===== src/rtl/mcdf_chnl_arbiter.sv =====
// MCDF channel arbiter: picks one eligible slave channel by priority/round-robin,
// requests a formatter slot and streams one packet. Optional watchdog: MCDF_ARB_WDOG_EN.
module mcdf_chnl_arbiter #(
  parameter int NCH  = 3,
  parameter int DW   = 32,
  parameter int TOUT = 255
) (
  input  logic             clk,
  input  logic             rst,
  input  logic [NCH-1:0]   ch_en,
  input  logic [2*NCH-1:0] ch_prio,
  input  logic [3*NCH-1:0] ch_len,
  input  logic [NCH-1:0]   ch_req,
  input  logic [DW*NCH-1:0] ch_data,
  output logic [NCH-1:0]   ch_ack,
  output logic             fmt_req,
  input  logic             fmt_grant,
  output logic [1:0]       fmt_chid,
  output logic [5:0]       fmt_length,
  output logic             fmt_valid,
  input  logic             fmt_ready,
  output logic [DW-1:0]    fmt_data,
  output logic             fmt_start,
  output logic             fmt_end,
  output logic             arb_busy,
  output logic             arb_err
);

  typedef enum logic [1:0] {S_IDLE, S_REQ, S_SEND} state_t;

  state_t      r_state;
  logic        r_req;
  logic        r_valid;
  logic [1:0]  r_chid;
  logic [1:0]  r_ptr;
  logic [5:0]  r_len;
  logic [5:0]  r_cnt;

  logic [NCH-1:0] w_elig;
  logic           w_any;
  logic [1:0]     w_minp;
  logic [1:0]     w_win;
  logic [5:0]     w_win_len;
  int             w_best_d;
  int             w_d;
  logic [DW-1:0]  w_data;
  logic           w_last;

  function automatic logic [5:0] len_dec(input logic [2:0] code);
    return code[2] ? 6'd32 : (6'd1 << code[1:0]);
  endfunction

  assign w_elig = ch_en & ch_req;
  assign w_any  = |w_elig;

  // Winner: lowest priority value, ties resolved by distance from r_ptr+1.
  always_comb begin
    w_minp = 2'd3;
    for (int i = 0; i < NCH; i++) begin
      if (w_elig[i] && (ch_prio[2*i +: 2] < w_minp)) w_minp = ch_prio[2*i +: 2];
    end
    w_best_d  = NCH;
    w_d       = 0;
    w_win     = '0;
    w_win_len = 6'd1;
    for (int i = 0; i < NCH; i++) begin
      w_d = i - int'(r_ptr) - 1;
      if (w_d < 0) w_d = w_d + NCH;
      if (w_elig[i] && (ch_prio[2*i +: 2] == w_minp) && (w_d < w_best_d)) begin
        w_best_d  = w_d;
        w_win     = 2'(i);
        w_win_len = len_dec(ch_len[3*i +: 3]);
      end
    end
  end

  always_comb begin
    w_data = '0;
    for (int i = 0; i < NCH; i++) begin
      if (r_valid && (r_chid == 2'(i))) w_data = ch_data[DW*i +: DW];
    end
  end

  assign w_last = (r_cnt == r_len - 6'd1);

`ifdef MCDF_ARB_WDOG_EN
  localparam int WW = (TOUT > 1) ? $clog2(TOUT + 1) : 1;
  logic [WW-1:0] r_wdog;
  logic          r_err;
`endif

  always_ff @(posedge clk or posedge rst) begin
    if (rst) begin
      r_state <= S_IDLE;
      r_req   <= 1'b0;
      r_valid <= 1'b0;
      r_chid  <= '0;
      r_ptr   <= 2'(NCH - 1);
      r_len   <= '0;
      r_cnt   <= '0;
`ifdef MCDF_ARB_WDOG_EN
      r_wdog  <= '0;
      r_err   <= 1'b0;
`endif
    end else begin
      case (r_state)
        S_IDLE: begin
          if (w_any) begin
            r_chid  <= w_win;
            r_len   <= w_win_len;
            r_req   <= 1'b1;
            r_state <= S_REQ;
`ifdef MCDF_ARB_WDOG_EN
            r_wdog  <= '0;
`endif
          end
        end
        S_REQ: begin
          if (fmt_grant) begin
            r_req   <= 1'b0;
            r_valid <= 1'b1;
            r_cnt   <= '0;
            r_state <= S_SEND;
`ifdef MCDF_ARB_WDOG_EN
          end else if (r_wdog == WW'(TOUT - 1)) begin
            r_req   <= 1'b0;
            r_err   <= 1'b1;
            r_ptr   <= r_chid;
            r_state <= S_IDLE;
          end else begin
            r_wdog  <= r_wdog + 1'b1;
`endif
          end
        end
        S_SEND: begin
          if (fmt_ready) begin
            if (w_last) begin
              r_valid <= 1'b0;
              r_cnt   <= '0;
              r_ptr   <= r_chid;
              r_state <= S_IDLE;
            end else begin
              r_cnt   <= r_cnt + 6'd1;
            end
          end
        end
        default: r_state <= S_IDLE;
      endcase
    end
  end

  genvar gi;
  generate
    for (gi = 0; gi < NCH; gi++) begin : g_ack
      assign ch_ack[gi] = r_valid & fmt_ready & (r_chid == 2'(gi));
    end
  endgenerate

  assign fmt_req    = r_req;
  assign fmt_chid   = r_chid;
  assign fmt_length = r_len;
  assign fmt_valid  = r_valid;
  assign fmt_data   = w_data;
  assign fmt_start  = r_valid & (r_cnt == 6'd0);
  assign fmt_end    = r_valid & w_last;
  assign arb_busy   = (r_state != S_IDLE);

`ifdef MCDF_ARB_WDOG_EN
  assign arb_err = r_err;
`else
  assign arb_err = 1'b0;
`endif

endmodule

===== config.mk =====
export PLATFORM = asap7
export DESIGN_NAME = mcdf_chnl_arbiter
export DESIGN_NICKNAME = d
export VERILOG_FILES = /design/src/rtl/mcdf_chnl_arbiter.sv
export SDC_FILE = /design/constraint.sdc
export NUM_CORES = 1
export LEC_CHECK = 0
export BUFFER_PORTS_ARGS = -buffer_cell BUFx2_ASAP7_75t_R
export CORE_UTILIZATION = 50
export CORNER = BC
export DETAILED_ROUTE_END_ITERATION = 6
export PLACE_DENSITY = 0.88
export SYNTH_ARGS = -nofsm -noshare
export SYNTH_HDL_FRONTEND = slang
export SYNTH_SLANG_ARGS = --single-unit

===== constraint.sdc =====
# times in ps, capacitances in fF
create_clock -name clk -period 470 [get_ports clk]
set_input_delay 94 -clock clk [delete_from_list [all_inputs] [get_ports clk]]
set_output_delay 94 -clock clk [all_outputs]
set_load 1 [all_outputs]

===== asap7_excerpts/config.mk =====
# From asap7/config.mk (excerpt)
# A value set with ?= is a default, which the design's own settings replace.
export DONT_USE_CELLS          = *x1p*_ASAP7* *xp*_ASAP7*
export DONT_USE_CELLS          += SDF* ICG*
export PLACE_DENSITY ?= 0.60
export MIN_ROUTING_LAYER       ?= M2
export MIN_CLK_ROUTING_LAYER   ?= M4
export MAX_ROUTING_LAYER       ?= M7

===== asap7_excerpts/tech.lef =====
# From asap7/lef/asap7_tech_1x_201209.lef (excerpt)
LAYER M1
  TYPE ROUTING ;
  DIRECTION VERTICAL ;
  PITCH 0.036 ;
  WIDTH 0.018 ;
END M1
LAYER M2
  TYPE ROUTING ;
  DIRECTION HORIZONTAL ;
  WIDTH 0.018 ;
  PITCH 0.045 0.036 ;
END M2
LAYER M3
  TYPE ROUTING ;
  DIRECTION VERTICAL ;
  PITCH 0.036 ;
  WIDTH 0.018 ;
END M3
LAYER M4
  TYPE ROUTING ;
  DIRECTION HORIZONTAL ;
  PITCH 0.048 ;
  WIDTH 0.024 ;
END M4
LAYER M5
  TYPE ROUTING ;
  DIRECTION VERTICAL ;
  PITCH 0.048 ;
  WIDTH 0.024 ;
END M5
LAYER M6
  TYPE ROUTING ;
  DIRECTION HORIZONTAL ;
  PITCH 0.064 ;
  WIDTH 0.032 ;
END M6
LAYER M7
  TYPE ROUTING ;
  DIRECTION VERTICAL ;
  PITCH 0.064 ;
  WIDTH 0.032 ;
  TYPE ROUTING ;
  DIRECTION VERTICAL ;
END M7
# From asap7/lef/asap7sc7p5t_28_R_1x_220121a.lef (excerpt)
SITE asap7sc7p5t
  CLASS CORE ;
  SIZE 0.054 BY 0.270 ;
END asap7sc7p5t

===== asap7_excerpts/setRC.tcl =====
# From asap7/setRC.tcl (excerpt)
# Resistance in kohm and capacitance in fF, per um of wire. Final timing uses extracted values instead.
set_layer_rc -layer M2 -resistance 4.62311E-02 -capacitance 1.84542E-01
set_layer_rc -layer M3 -resistance 3.63251E-02 -capacitance 1.53955E-01
set_layer_rc -layer M4 -resistance 2.03083E-02 -capacitance 1.89434E-01
set_layer_rc -layer M5 -resistance 1.93005E-02 -capacitance 1.71593E-01
set_layer_rc -layer M6 -resistance 1.18619E-02 -capacitance 1.76146E-01
set_layer_rc -layer M7 -resistance 1.25311E-02 -capacitance 1.47030E-01
set_wire_rc -signal -resistance 3.23151E-02 -capacitance 1.73323E-01
set_wire_rc -clock -resistance 5.13971E-02 -capacitance 1.44549E-01

===== asap7_excerpts/cells.lib =====
/* Excerpt of the cell library that the flow read, with its values unchanged. It holds, for a
   selection of cell families, the type with the most instances after synthesis of the first run.
   Some cells of the worst setup path after synthesis of the first run are included. Delay tables
   are given for some arcs of that path. The other tables are samples, cut to their first index
   points. All files have the units and conditions of the first. Everything else is left out. */
/* asap7/lib/NLDM/asap7sc7p5t_AO_RVT_FF_nldm_211120.lib.gz */
library (asap7sc7p5t_AO_RVT_FF_nldm_211120) {
  delay_model : table_lookup;
  capacitive_load_unit (1,ff);
  leakage_power_unit : "1pW";
  time_unit : "1ps";
  voltage_unit : "1V";
  nom_temperature : 0;
  nom_voltage : 0.77;
  operating_conditions (PVT_0P77V_0C) {
    process : 1;
    temperature : 0;
    voltage : 0.77;
  }
  power_lut_template (power_template_7x7_x1) {
    variable_1 : input_transition_time;
    variable_2 : total_output_net_capacitance;
  }
  cell (AO21x1_ASAP7_75t_R) {
    area : 0.08748;
    leakage_power () {
      value : 82.0151;
    }
    pin (Y) {
      direction : output;
      function : "(A1 * A2) + (B)";
      internal_power () {
        related_pin : "B";
        when : "(!A1 * !A2)";
        rise_power (power_template_7x7_x1) {
          index_1 ("5, 10");
          index_2 ("0.72, 1.44, 2.88");
          values ( \
            "0.124563, 0.130423, 0.135505", \
            "0.118582, 0.123404, 0.128664" \
          );
        }
      }
    }
    pin (A1) {
      direction : input;
      capacitance : 0.620008;
    }
    pin (A2) {
      direction : input;
      capacitance : 0.634173;
    }
    pin (B) {
      direction : input;
      capacitance : 0.634463;
    }
  }
}
/* asap7/lib/NLDM/asap7sc7p5t_INVBUF_RVT_FF_nldm_220122.lib.gz */
library (asap7sc7p5t_INVBUF_RVT_FF_nldm_211120) {
  cell (INVx1_ASAP7_75t_R) {
    area : 0.04374;
    leakage_power () {
      value : 32.6162;
    }
    pin (Y) {
      direction : output;
      function : "!A";
    }
    pin (A) {
      direction : input;
      capacitance : 0.683716;
    }
  }
}
/* asap7/lib/NLDM/asap7sc7p5t_OA_RVT_FF_nldm_211120.lib.gz */
library (asap7sc7p5t_OA_RVT_FF_nldm_211120) {
  lu_table_template (delay_template_7x7_x1) {
    variable_1 : input_net_transition;
    variable_2 : total_output_net_capacitance;
  }
  cell (OA31x2_ASAP7_75t_R) {
    area : 0.2187;
    pin (Y) {
      direction : output;
      function : "(A1 * B1) + (A2 * B1) + (A3 * B1)";
      timing () {
        related_pin : "A3";
        timing_sense : positive_unate;
        timing_type : combinational;
        cell_rise (delay_template_7x7_x1) {
          index_1 ("5, 10, 20, 40, 80, 160, 320");
          index_2 ("1.44, 2.88, 5.76, 11.52, 23.04, 46.08, 92.16");
          values ( \
            "18.4112, 21.1719, 25.6701, 33.7745, 49.1873, 79.6632, 140.47", \
            "19.6394, 22.3431, 26.8892, 34.9914, 50.4238, 80.8895, 141.703", \
            "22.4587, 25.1474, 29.6834, 37.7863, 53.2123, 83.6895, 144.502", \
            "26.8276, 29.5638, 34.2378, 42.4194, 57.8266, 88.2905, 149.084", \
            "32.8139, 35.6547, 40.3114, 48.556, 64.0676, 94.7412, 155.465", \
            "41.1337, 44.2029, 49.0589, 57.3058, 72.8448, 103.516, 164.637", \
            "52.8685, 56.3086, 61.6793, 70.2997, 85.9016, 116.49, 177.548" \
          );
        }
      }
    }
    pin (A1) {
      direction : input;
      capacitance : 0.976859;
    }
    pin (A2) {
      direction : input;
      capacitance : 0.981166;
    }
    pin (A3) {
      direction : input;
      capacitance : 1.15869;
    }
    pin (B1) {
      direction : input;
      capacitance : 0.556164;
    }
  }
}
/* asap7/lib/NLDM/asap7sc7p5t_SIMPLE_RVT_FF_nldm_211120.lib.gz */
library (asap7sc7p5t_SIMPLE_RVT_FF_nldm_250407) {
  lu_table_template (delay_template_7x7) {
    variable_1 : input_net_transition;
    variable_2 : total_output_net_capacitance;
  }
  power_lut_template (power_template_7x7) {
    variable_1 : input_transition_time;
    variable_2 : total_output_net_capacitance;
  }
  cell (AND2x2_ASAP7_75t_R) {
    area : 0.08748;
    cell_leakage_power : 91.3895;
    leakage_power () {
      value : 91.3895;
    }
    pin (Y) {
      direction : output;
      function : "(A * B)";
      internal_power () {
        related_pin : "B";
        rise_power (power_template_7x7) {
          index_1 ("5, 10");
          index_2 ("1.44, 2.88");
          values ( \
            "0.577474, 0.596758", \
            "0.568742, 0.585598" \
          );
        }
      }
    }
    pin (A) {
      direction : input;
      capacitance : 0.565527;
    }
    pin (B) {
      direction : input;
      capacitance : 0.577011;
    }
  }
  cell (NAND3x1_ASAP7_75t_R) {
    area : 0.16038;
    pin (Y) {
      direction : output;
      function : "(!A) + (!B) + (!C)";
      timing () {
        related_pin : "C";
        timing_sense : negative_unate;
        timing_type : combinational;
        cell_rise (delay_template_7x7) {
          index_1 ("5, 10, 20, 40, 80, 160, 320");
          index_2 ("0.72, 1.44, 2.88, 5.76, 11.52, 23.04, 46.08");
          values ( \
            "10.8829, 12.9302, 16.903, 24.6576, 39.9629, 70.4308, 131.238", \
            "12.5021, 14.5585, 18.5541, 26.3416, 41.675, 72.1383, 132.94", \
            "15.8824, 17.9823, 21.9882, 29.7872, 45.1398, 75.6338, 136.461", \
            "21.3146, 23.981, 28.7165, 36.8085, 52.1741, 82.6925, 143.536", \
            "29.3303, 32.8168, 38.9206, 49.321, 66.3438, 96.8911, 157.764", \
            "41.6878, 46.1812, 53.8823, 67.5979, 89.7058, 125.17, 186.273", \
            "61.5529, 67.1252, 77.2317, 94.8229, 123.673, 170.141, 242.451" \
          );
        }
      }
    }
    pin (A) {
      direction : input;
      capacitance : 1.42068;
    }
    pin (B) {
      direction : input;
      capacitance : 1.38196;
    }
    pin (C) {
      direction : input;
      capacitance : 1.33341;
    }
  }
}

---- Use of the excerpt's cells after synthesis of the first run ----
instances and area
  cell                           count  area (um^2)
  AND2x2                         69     6.036
  AO21x1                         45     3.937
  INVx1                          31     1.356
  NAND3x1                        7      1.123
  OA31x2                         1      0.219
  types not in the excerpt (31)  185    24.771
  total                          338    37.441

---- Cell delays on the worst setup path before layout of the first run ----
OpenSTA, ideal clock, no wires.
launch
  kind .................................... input -> register
  arrival at the input port ............... 94.0 ps
arc by arc
  cell     pins     transitions   slew at the input (ps)  fanout  load capacitance (fF)  arc delay (ps)  output arrival (ps)
  NAND2x2  A to Y   rise to fall  0.0                     6       4.73                   8.0             102.0
  OR4x1    D to Y   fall to fall  13.0                    2       1.90                   31.1            133.1
  NAND3x1  C to Y   fall to rise  16.0                    1       0.61                   14.2            147.3
  AO22x2   B1 to Y  rise to rise  15.2                    2       3.39                   21.1            168.4
  OA31x2   A3 to Y  rise to rise  14.7                    4       2.44                   22.8            191.3
  AO221x1  B1 to Y  rise to rise  12.7                    1       1.33                   21.3            212.5
  BUFx6f   A to Y   rise to rise  13.3                    10      9.63                   17.2            229.8
  AND3x1   C to Y   rise to rise  13.1                    1       0.56                   17.6            247.4
  OR2x2    A to Y   rise to rise  8.2                     1       0.56                   13.9            261.2
  OA222x2  B2 to Y  rise to rise  5.4                     1       0.62                   24.0            285.2
at the end point
  arrival ................................. 285.2 ps
  data required time ...................... 455.1 ps
  setup slack ............................. 169.9 ps

==> results of run 1 <==
cell type report:
| class | count | area [um2] | area share |
|---|---|---|---|
| tie | 21 | 0.9185 | 0.01802 |
| multi-input combinational | 262 | 26.90 | 0.5276 |
| sequential | 19 | 7.203 | 0.1413 |
| clock buffer | 4 | 0.4520 | 0.008865 |
| timing repair buffer | 169 | 12.35 | 0.2422 |
| tap | 62 | 1.808 | 0.03546 |
| inverter | 31 | 1.356 | 0.02659 |
routing by layer:
| layer | track usage | wire, um | vias up |
|---|---|---|---|
| M1 | - | - | 1494 |
| M2 | 0.2216 | 327 | 1841 |
| M3 | 0.2141 | 459 | 292 |
| M4 | 0.04255 | 135 | 115 |
| M5 | 0.05889 | 125 | 0 |
| M6 | 0 | 0 | 0 |
| M7 | 0 | 0 | - |
cell families (layout without fill, tap and decap cells):
group	count (synthesis)	after routing	synth area share
AOI/OAI and AO/OA	106	106	0.3193
buffers and inverters	55	204	0.08684
xor gates and xnor gates	4	4	0.01713
adders and majority gates	1	1	0.003505
other	2	21	0.002336
DFF	19	19	0.1924
and+or+nand+nor	151	151	0.3785
worst max-delay path, cell delays in order (launching register included):
cell,delay [ps]
DFFASRHQNx1,46
INVx1,68
AO21x1,37
AO22x1,19
AND2x2,14
BUFx2,15
layout by cell type (no fill, tap or decap), types with 2 or more instances in the layout:
cell type,n
OA211x2,3
BUFx3,2
OA21x2,9
NAND2x1,16
XOR2x2,2
BUFx2,170
AND4x1,9
NAND3x1,7
OR2x2,7
INVx1,31
OAI22x1,3
AO22x1,32
XNOR2x2,2
NOR2x1,10
TIEHIx1,19
OR4x1,5
NAND2x2,2
OAI21x1,2
OR3x1,13
AND2x2,69
AND3x1,11
TIELOx1,2
AO221x1,3
AO21x1,45
AOI21x1,2
DFFASRHQNx1,19
stage by stage:
stage | hold WS, ps | instances
floorplan | 37.10 | 357
global placement | 38.24 | 564
detailed placement | 38.86 | 564
CTS | 38.99 | 568
global route | 40.66 | 568
finish | 39.21 | 568
sequential cells by signal (all words and copies together), names as in the netlist:
register / cells
fmt_chid: 2
fmt_length: 5
fmt_req: 1
fmt_valid: 1
r_cnt: 6
r_ptr: 2
r_state: 2
power by group:
group          internal, uW  switching, uW
registers              87.0           26.9
clock network          23.0           19.2
logic                   295            227
total                   405            274
path summary, 6_finish.rpt:
check	endpoint	startpoint	slack, ps
hold / removal	fmt_req	fmt_req	39
hold reg to reg	fmt_req	fmt_req	39
max in group asynchronous	r_ptr[1]	rst	339
setup / recovery	fmt_data[15]	fmt_chid[1]	133
setup reg to reg	r_ptr[1]	fmt_length[3]	227
min in group asynchronous	fmt_valid	rst	83
==> results.ini, run 1 <==
[clock_network]
cts_made_buffers = 3
clk_pin_slew_ps = 24
cts-root-buf = BUFx2
clock_latency_ps = 34
postCtsHoldBufs = 0
cts_setup_buffers = 0
cts_sinks = 19
cts.htree.levels = 1
cts_tree = done
cts_buffer_depth = 2
cts_resized = 0

[detailed_routing]
viasPerCell = 6.588
finalWirelength_um = 1048
vias = 3742
dr.pass1.iters = 4
drc = 0
route.antenna.remaining_nets = 0
wl_per_cell_um = 1.845
drtIter0Drc = 110

[synth]
ys_warn_count = 1
synthTopCellsByCount = AND2x2 (69), AO21x1 (45), AO22x1 (32), INVx1 (31), BUFx2 (22)
yosys.cell_count.top_type = AND2x2
seq_area_frac_synth = 0.1924
synthDistinctLibCells = 36
synth_top_area_share = 0.1924
syn_inst = 338
synth.top_cells.by_area = DFFASRHQNx1 (19%), AND2x2 (16%), AO22x1 (11%)
netlist_area_um2 = 37.44
ys.flop_type = DFFASRHQNx1
synth-seq-cells = 19
async_flop_share = 1.000
synth_top_area_cell = DFFASRHQNx1
syn_area_per_cell_um2 = 0.1108

[critical_path]
crit_path_max_fanout = 36
r2r_cells = 9
worstSetupPathType = flop to output port
cp-end-kind = output port
worstPathArrival_ps = 243
startpoint_type = flop
cp.required_ps = 376

[run_status]
outcome = complete, no violations

[place]
dpl_cell_area_um2 = 50.53
hpwlAfterDp_um = 855.8
post-place-ws_ps = 135.3
gp_congestion = 0.5337
portBuffers = 167

[sta]
final_hold_viol_count = 0
slew_viol_final = 0
fin_crit_sh = 0.7163
min_period_ps = 336.7
finalSetupViolCount = 0
tns_ps = 0
rsz0062_at_grt = false
finalClockSkew_ps = 2.645
slew_headroom = 0.4189
worst_pin_slew_ps = 186.0
max_freq_ghz = 2.970
timing.final.ws_setup_ps = 133.3

[layout]
finalInstanceArea_um2 = 50.99
layout-drive-gt1-share = 0.5415
fin_nets = 628
diodes = 0
fin_util = 0.7095
fill_cells = 432
syn2layout_area_growth_pct = 36.18

[power_and_ir_drop]
finalPower_uw = 678.3
ir_worst_vdd_mv = 3.752
p_per_area_nw_per_um2 = 13300
leakage_uw = 0.02909

[grt]
grt_first_pass_wirelength_um = 1639
grt_usage = 0.1096
grt_max_degree = 39
grt_pass1_vias = 3603
grt-ovfl-total = 0

[floorplanning]
fp-row-count = 31
fp.dieW_um = 10.65
core_um2 = 71.86
io_pins = 170
start_util = 0.5210
die_h_um = 10.65
die_area_um2 = 113.5

[run]
drv_cap = 0

[worst_hold_path]
hold_path.class = flop to flop
min_path_cells = 1

(Power assumes the default switching activity.)
==> inputs of run 2 (changes only) <==
- CORE_UTILIZATION: 50 -> 42
- PLACE_DENSITY: 0.88 -> 0.79
- clock period: 470 -> 300 ps (I/O delays scaled with it)
==> results.ini, run 2 (synthesized netlist as in run 1, its figures left out) <==
[run_status]
outcome = complete, no violations

[critical_path]
cp_slowest_cell = DFFASRHQNx1
worstSetupPathType = flop to output port
crit_end = fmt_end
cp.required_ps = 240
crit_chain = XOR2x2, OR3x1, OA21x2, OR3x1, AO222x2, NOR2x1, BUFx2
startpoint_type = flop
crit_top_cell = OR3x1
r2r-start = fmt_length[3]
cp_num_cells = 7
crit_path_start = fmt_length[3]
crit_path_max_fanout = 4
cp-end-kind = output port
rr_endpoint = r_ptr[1]
cpPeakStageDelay_ps = 55
crit_family = flip-flops
rrSetupSlack_ps = 58
worstPathArrival_ps = 233
r2r_cells = 9
worst-path-buf-inv = 1

[detailed_routing]
vias = 3812
wl_per_cell_um = 1.881
viasPerCell = 6.572
route.antenna.remaining_nets = 0
drtIter0Drc = 98
finalWirelength_um = 1091
dr.pass1.iters = 4
drc = 0

[layout]
ff_latch_area_um2 = 7.203
largest_register = r_cnt
final_common_cell = BUFx2
finalInstanceArea_um2 = 51.69
final_cells = 580
fill_cells = 505
diodes = 0
mostFrequentLayoutCells = BUFx2 (170), AND2x2 (69), AO21x1 (45), AO22x1 (32), INVx1 (31)
fin_nets = 634
syn2layout_area_growth_pct = 38.05
multi_input_area_um2 = 26.90
layout-drive-gt1-share = 0.5469
largest_register_ff_count = 6

[grt]
grt-ovfl-total = 0
gr-usage-m4 = 0.03607
use_m2 = 0.2140
use_m3 = 0.1939
grt_pass1_vias = 3509
grt_max_degree = 37
grt_first_pass_wirelength_um = 1744
top_usage_layer = M2
grt_usage = 0.09898

[sta]
slew_viol_final = 0
slew_headroom = 0.6264
final_hold_viol_count = 0
max_freq_ghz = 3.416
rsz0062_at_grt = false
finalClockSkew_ps = 2.847
worst_pin_slew_ps = 119.6
fin_crit_sh = 0.9758
min_period_ps = 292.7
tns_ps = 0
finalSetupViolCount = 0
timing.final.ws_setup_ps = 7.250

[place]
gp_congestion = 0.5378
dpl_cell_area_um2 = 51.23
post-place-ws_ps = 4.471
dp.cells = 576
portBuffers = 167
hpwlAfterDp_um = 900.6

[power_and_ir_drop]
p_switching_uw = 432.7
p_int_uw = 633.7
clock_power_share = 0.063
switching_share = 0.4058
power_frac_seq = 0.170
ir_worst_vdd_mv = 5.560
p_per_area_nw_per_um2 = 20630
pwr-share-comb = 0.767
finalPower_uw = 1067
leakage_uw = 0.02957

[clock_network]
cts.htree.levels = 1
cts_made_buffers = 3
clk_pin_slew_ps = 26
cts_buffer_depth = 2
cts_resized = 0
cts-root-buf = BUFx2
cts_setup_buffers = 0
clock_latency_ps = 34
cts_tree = done
cts_sinks = 19
postCtsHoldBufs = 0

[floorplanning]
fp-row-count = 34
fp.dieW_um = 11.44
core_um2 = 86.26
io_pins = 170
die_h_um = 11.44
start_util = 0.4341
die_area_um2 = 130.9

[run]
drv_cap = 0

[worst_hold_path]
hold_path.class = input port to flop

-- run 2: cell types whose count changed in the layout (fill, tap and decap cells not counted), sizes merged --
cell and change:
BUF +6
-- run 2: area by class of cell --
| cell class | instances | area share |
|---|---|---|
| multi-input cells | 262 | 0.5205 |
| repair buffers | 175 | 0.2491 |
| flip-flops and latches | 19 | 0.1394 |
| well taps | 68 | 0.03836 |
| inverters | 31 | 0.02623 |
| tie cells | 21 | 0.01777 |
| clock buffers | 4 | 0.008745 |
-- run 2: how the worst min path moves through the flow --
stage	startpoint	endpoint	slack (ps)	cells after the start
floorplan	fmt_req	fmt_req	37	1
global placement	fmt_req	fmt_req	40	1
detailed placement	fmt_req	fmt_req	40	1
CTS	fmt_grant	r_state[0]	39	3
global route	fmt_grant	r_state[0]	39	3
finish	fmt_grant	r_state[0]	39	3
-- run 2: per-layer routing --
metal  part of all wire  routed length [um]
M2                 0.33                 365
M3                 0.46                 501
M4                 0.13                 139
M5                0.078                  85
M6                    0                   0
M7                    0                   0
-- run 2: tightest hold or removal path: stages --
cell	delay (ps)
BUFx2	11
OR3x1	12
NAND2x1	5
-- run 2: power groups by stage --
| stage | clock, uW | sequential [uW] | combinational [uW] |
|---|---|---|---|
| floorplan | 0 | 174 | 634 |
| global placement | 0 | 183 | 813 |
| detailed placement | 0 | 184 | 820 |
| CTS | 67.2 | 182 | 820 |
| global route | 69.6 | 186 | 856 |
| finish | 67.1 | 182 | 818 |
-- run 2: stage by stage --
stage               hold slack, ps    util
floorplan                    37.10       -
global placement             39.76  0.5940
detailed placement           39.75  0.5940
CTS                          39.20  0.5992
global route                 38.97  0.5992
finish                       39.31  0.5992
==> inputs of run 3 (changes only) <==
- clock period: 300 -> 263 ps (I/O delays scaled with it)
==> results.ini, run 3 (synthesized netlist as in run 1, its figures left out) <==
[run_status]
violations = setup timing
outcome = finished, violations left

[power_and_ir_drop]
p_int_uw = 724.6
leakage_uw = 0.03150
p_switching_uw = 500.3
ir_worst_vdd_mv = 6.343
clock_power_share = 0.044
power_frac_seq = 0.166
p_per_area_nw_per_um2 = 22920
switching_share = 0.4084
pwr-share-comb = 0.790

[clock_network]
cts_sinks = 19
clk_pin_slew_ps = 24
cts_made_buffers = 3
cts-root-buf = BUFx2
cts_buffer_depth = 2
cts_tree = done
postCtsHoldBufs = 0
cts.htree.levels = 1
clock_latency_ps = 33

[detailed_routing]
vias = 3914
viasPerCell = 6.534
drtIter0Drc = 106
finalWirelength_um = 1130
drc = 0
wl_per_cell_um = 1.886
dr.pass1.iters = 4
route.antenna.remaining_nets = 0

[layout]
largest_register = r_cnt
diodes = 0
mostFrequentLayoutCells = BUFx2 (170), AND2x2 (69), AO21x1 (45), AO22x1 (32), INVx1 (31)
layout-drive-gt1-share = 0.5631
syn2layout_area_growth_pct = 42.72
ff_latch_area_um2 = 7.203
fin_nets = 653
largest_register_ff_count = 6
fin_util = 0.6195
fill_cells = 507
multi_input_area_um2 = 26.90
final_common_cell = BUFx2

[sta]
fin_crit_sh = 1.014
finalClockSkew_ps = 2.631
timing.final.ws_setup_ps = -3.694
final_hold_viol_count = 0
worst_pin_slew_ps = 71.93
rsz0062_at_grt = true
slew_viol_final = 0
slew_headroom = 0.7752
max_freq_ghz = 3.750
finalSetupViolCount = 1
min_period_ps = 266.7

[critical_path]
crit_path_max_fanout = 3
cp.required_ps = 210
worstSetupPathType = flop to output port
r2r-start = r_cnt[3]
crit_chain = XOR2x2, OR3x1, OA21x2, OR3x1, AO222x2, NOR2x1, BUFx3
cpPeakStageDelay_ps = 49
cp_slowest_cell = DFFASRHQNx1
crit_path_start = r_cnt[3]
worstPathArrival_ps = 214
crit_top_cell = OR3x1
cp-end-kind = output port
startpoint_type = flop

[grt]
grt_max_degree = 37
grt_usage = 0.1011
use_m2 = 0.2138
gr-usage-m4 = 0.02645
top_usage_layer = M2
grt_pass1_vias = 3716
grt-ovfl-total = 0
use_m3 = 0.2050
grt_first_pass_wirelength_um = 1773

[floorplanning]
fp-row-count = 34
core_um2 = 86.26
start_util = 0.4341
die_area_um2 = 130.9
io_pins = 170
die_h_um = 11.44
fp.dieW_um = 11.44

[place]
gp_congestion = 0.5415
hpwlAfterDp_um = 943.4
post-place-ws_ps = -14.22
portBuffers = 167

[run]
drv_cap = 0

[worst_hold_path]
hold_path.class = input port to flop
min_from = fmt_grant

-- run 3: cell types whose count changed in the layout (fill, tap and decap cells not counted) --
cell / previous run / this run
BUFx12: 1 / 0
BUFx3: 8 / 24
BUFx6f: 0 / 4
-- run 3: critical path, delay by kind of cell, from the launching register on --
kind | cells | cell delay, ps
AOI/OAI and AO/OA | 2 | 46
xor gates and xnor gates | 1 | 25
buffers and inverters | 1 | 13
DFF | 1 | 49
and+or+nand+nor | 3 | 47
-- run 3: final timing paths --
path                              end  slack (ps)  depth (start not counted)
max                           fmt_end          -4                          7
min                        r_state[0]          33                          3
max reg2reg                  r_ptr[1]          23                         10
min reg2reg                   fmt_req          40                          1
max in group asynchronous    r_ptr[1]         200                          3
min in group asynchronous    r_cnt[0]          34                          3
-- run 3: layer usage --
metal | routed length [um] | up-vias
M1 | - | 1544
M2 | 387 | 1988
M7 | 0 | -
M4 | 116 | 100
M5 | 98 | 0
M6 | 0 | 0
M3 | 528 | 282
-- run 3: area by class of cell --
| cell class | count | share of cell area |
|---|---|---|
| clock buffer | 4 | 0.005457 |
| inverter | 31 | 0.02538 |
| multi-input combinational | 262 | 0.5034 |
| sequential | 19 | 0.1348 |
| tap | 68 | 0.03711 |
| tie | 21 | 0.01719 |
| timing repair buffer | 194 | 0.2767 |
-- run 3: power groups by stage --
stage	sequential [uW]	combinational [uW]	clock (uW)
after floorplan	198	724	0
after detailed placement	206	959	0
after global routing	207	1010	56.7
after CTS	203	964	53.4
after global placement	205	948	0
final	203	968	53.8
-- run 3: what timing repair did --
| action | 4_1_cts | 5_1_grt |
|---|---|---|
| setup buffers | 1 | 0 |
| pin swaps | 4 | 2 |
| endpoints found under the setup margin | 1 | 33 |
| gates resized for setup | 1 | 7 |
| endpoints found under the hold margin | 0 | 0 |
-- run 3: stage by stage --
step / hold WS (ps) / std cells / setup TNS [ps] / cell area [um2] / total power (uW)
final: 32.85 / 599 / -3.694 / 53.44 / 1225
after global placement: 39.68 / 594 / -25.82 / 52.93 / 1153
after floorplan: 37.10 / 357 / 0 / 38.27 / 922.2
after detailed placement: 39.69 / 594 / -56.90 / 52.93 / 1165
after global routing: 31.75 / 599 / -8.887 / 53.44 / 1275
after CTS: 32.86 / 599 / -5.249 / 53.32 / 1220
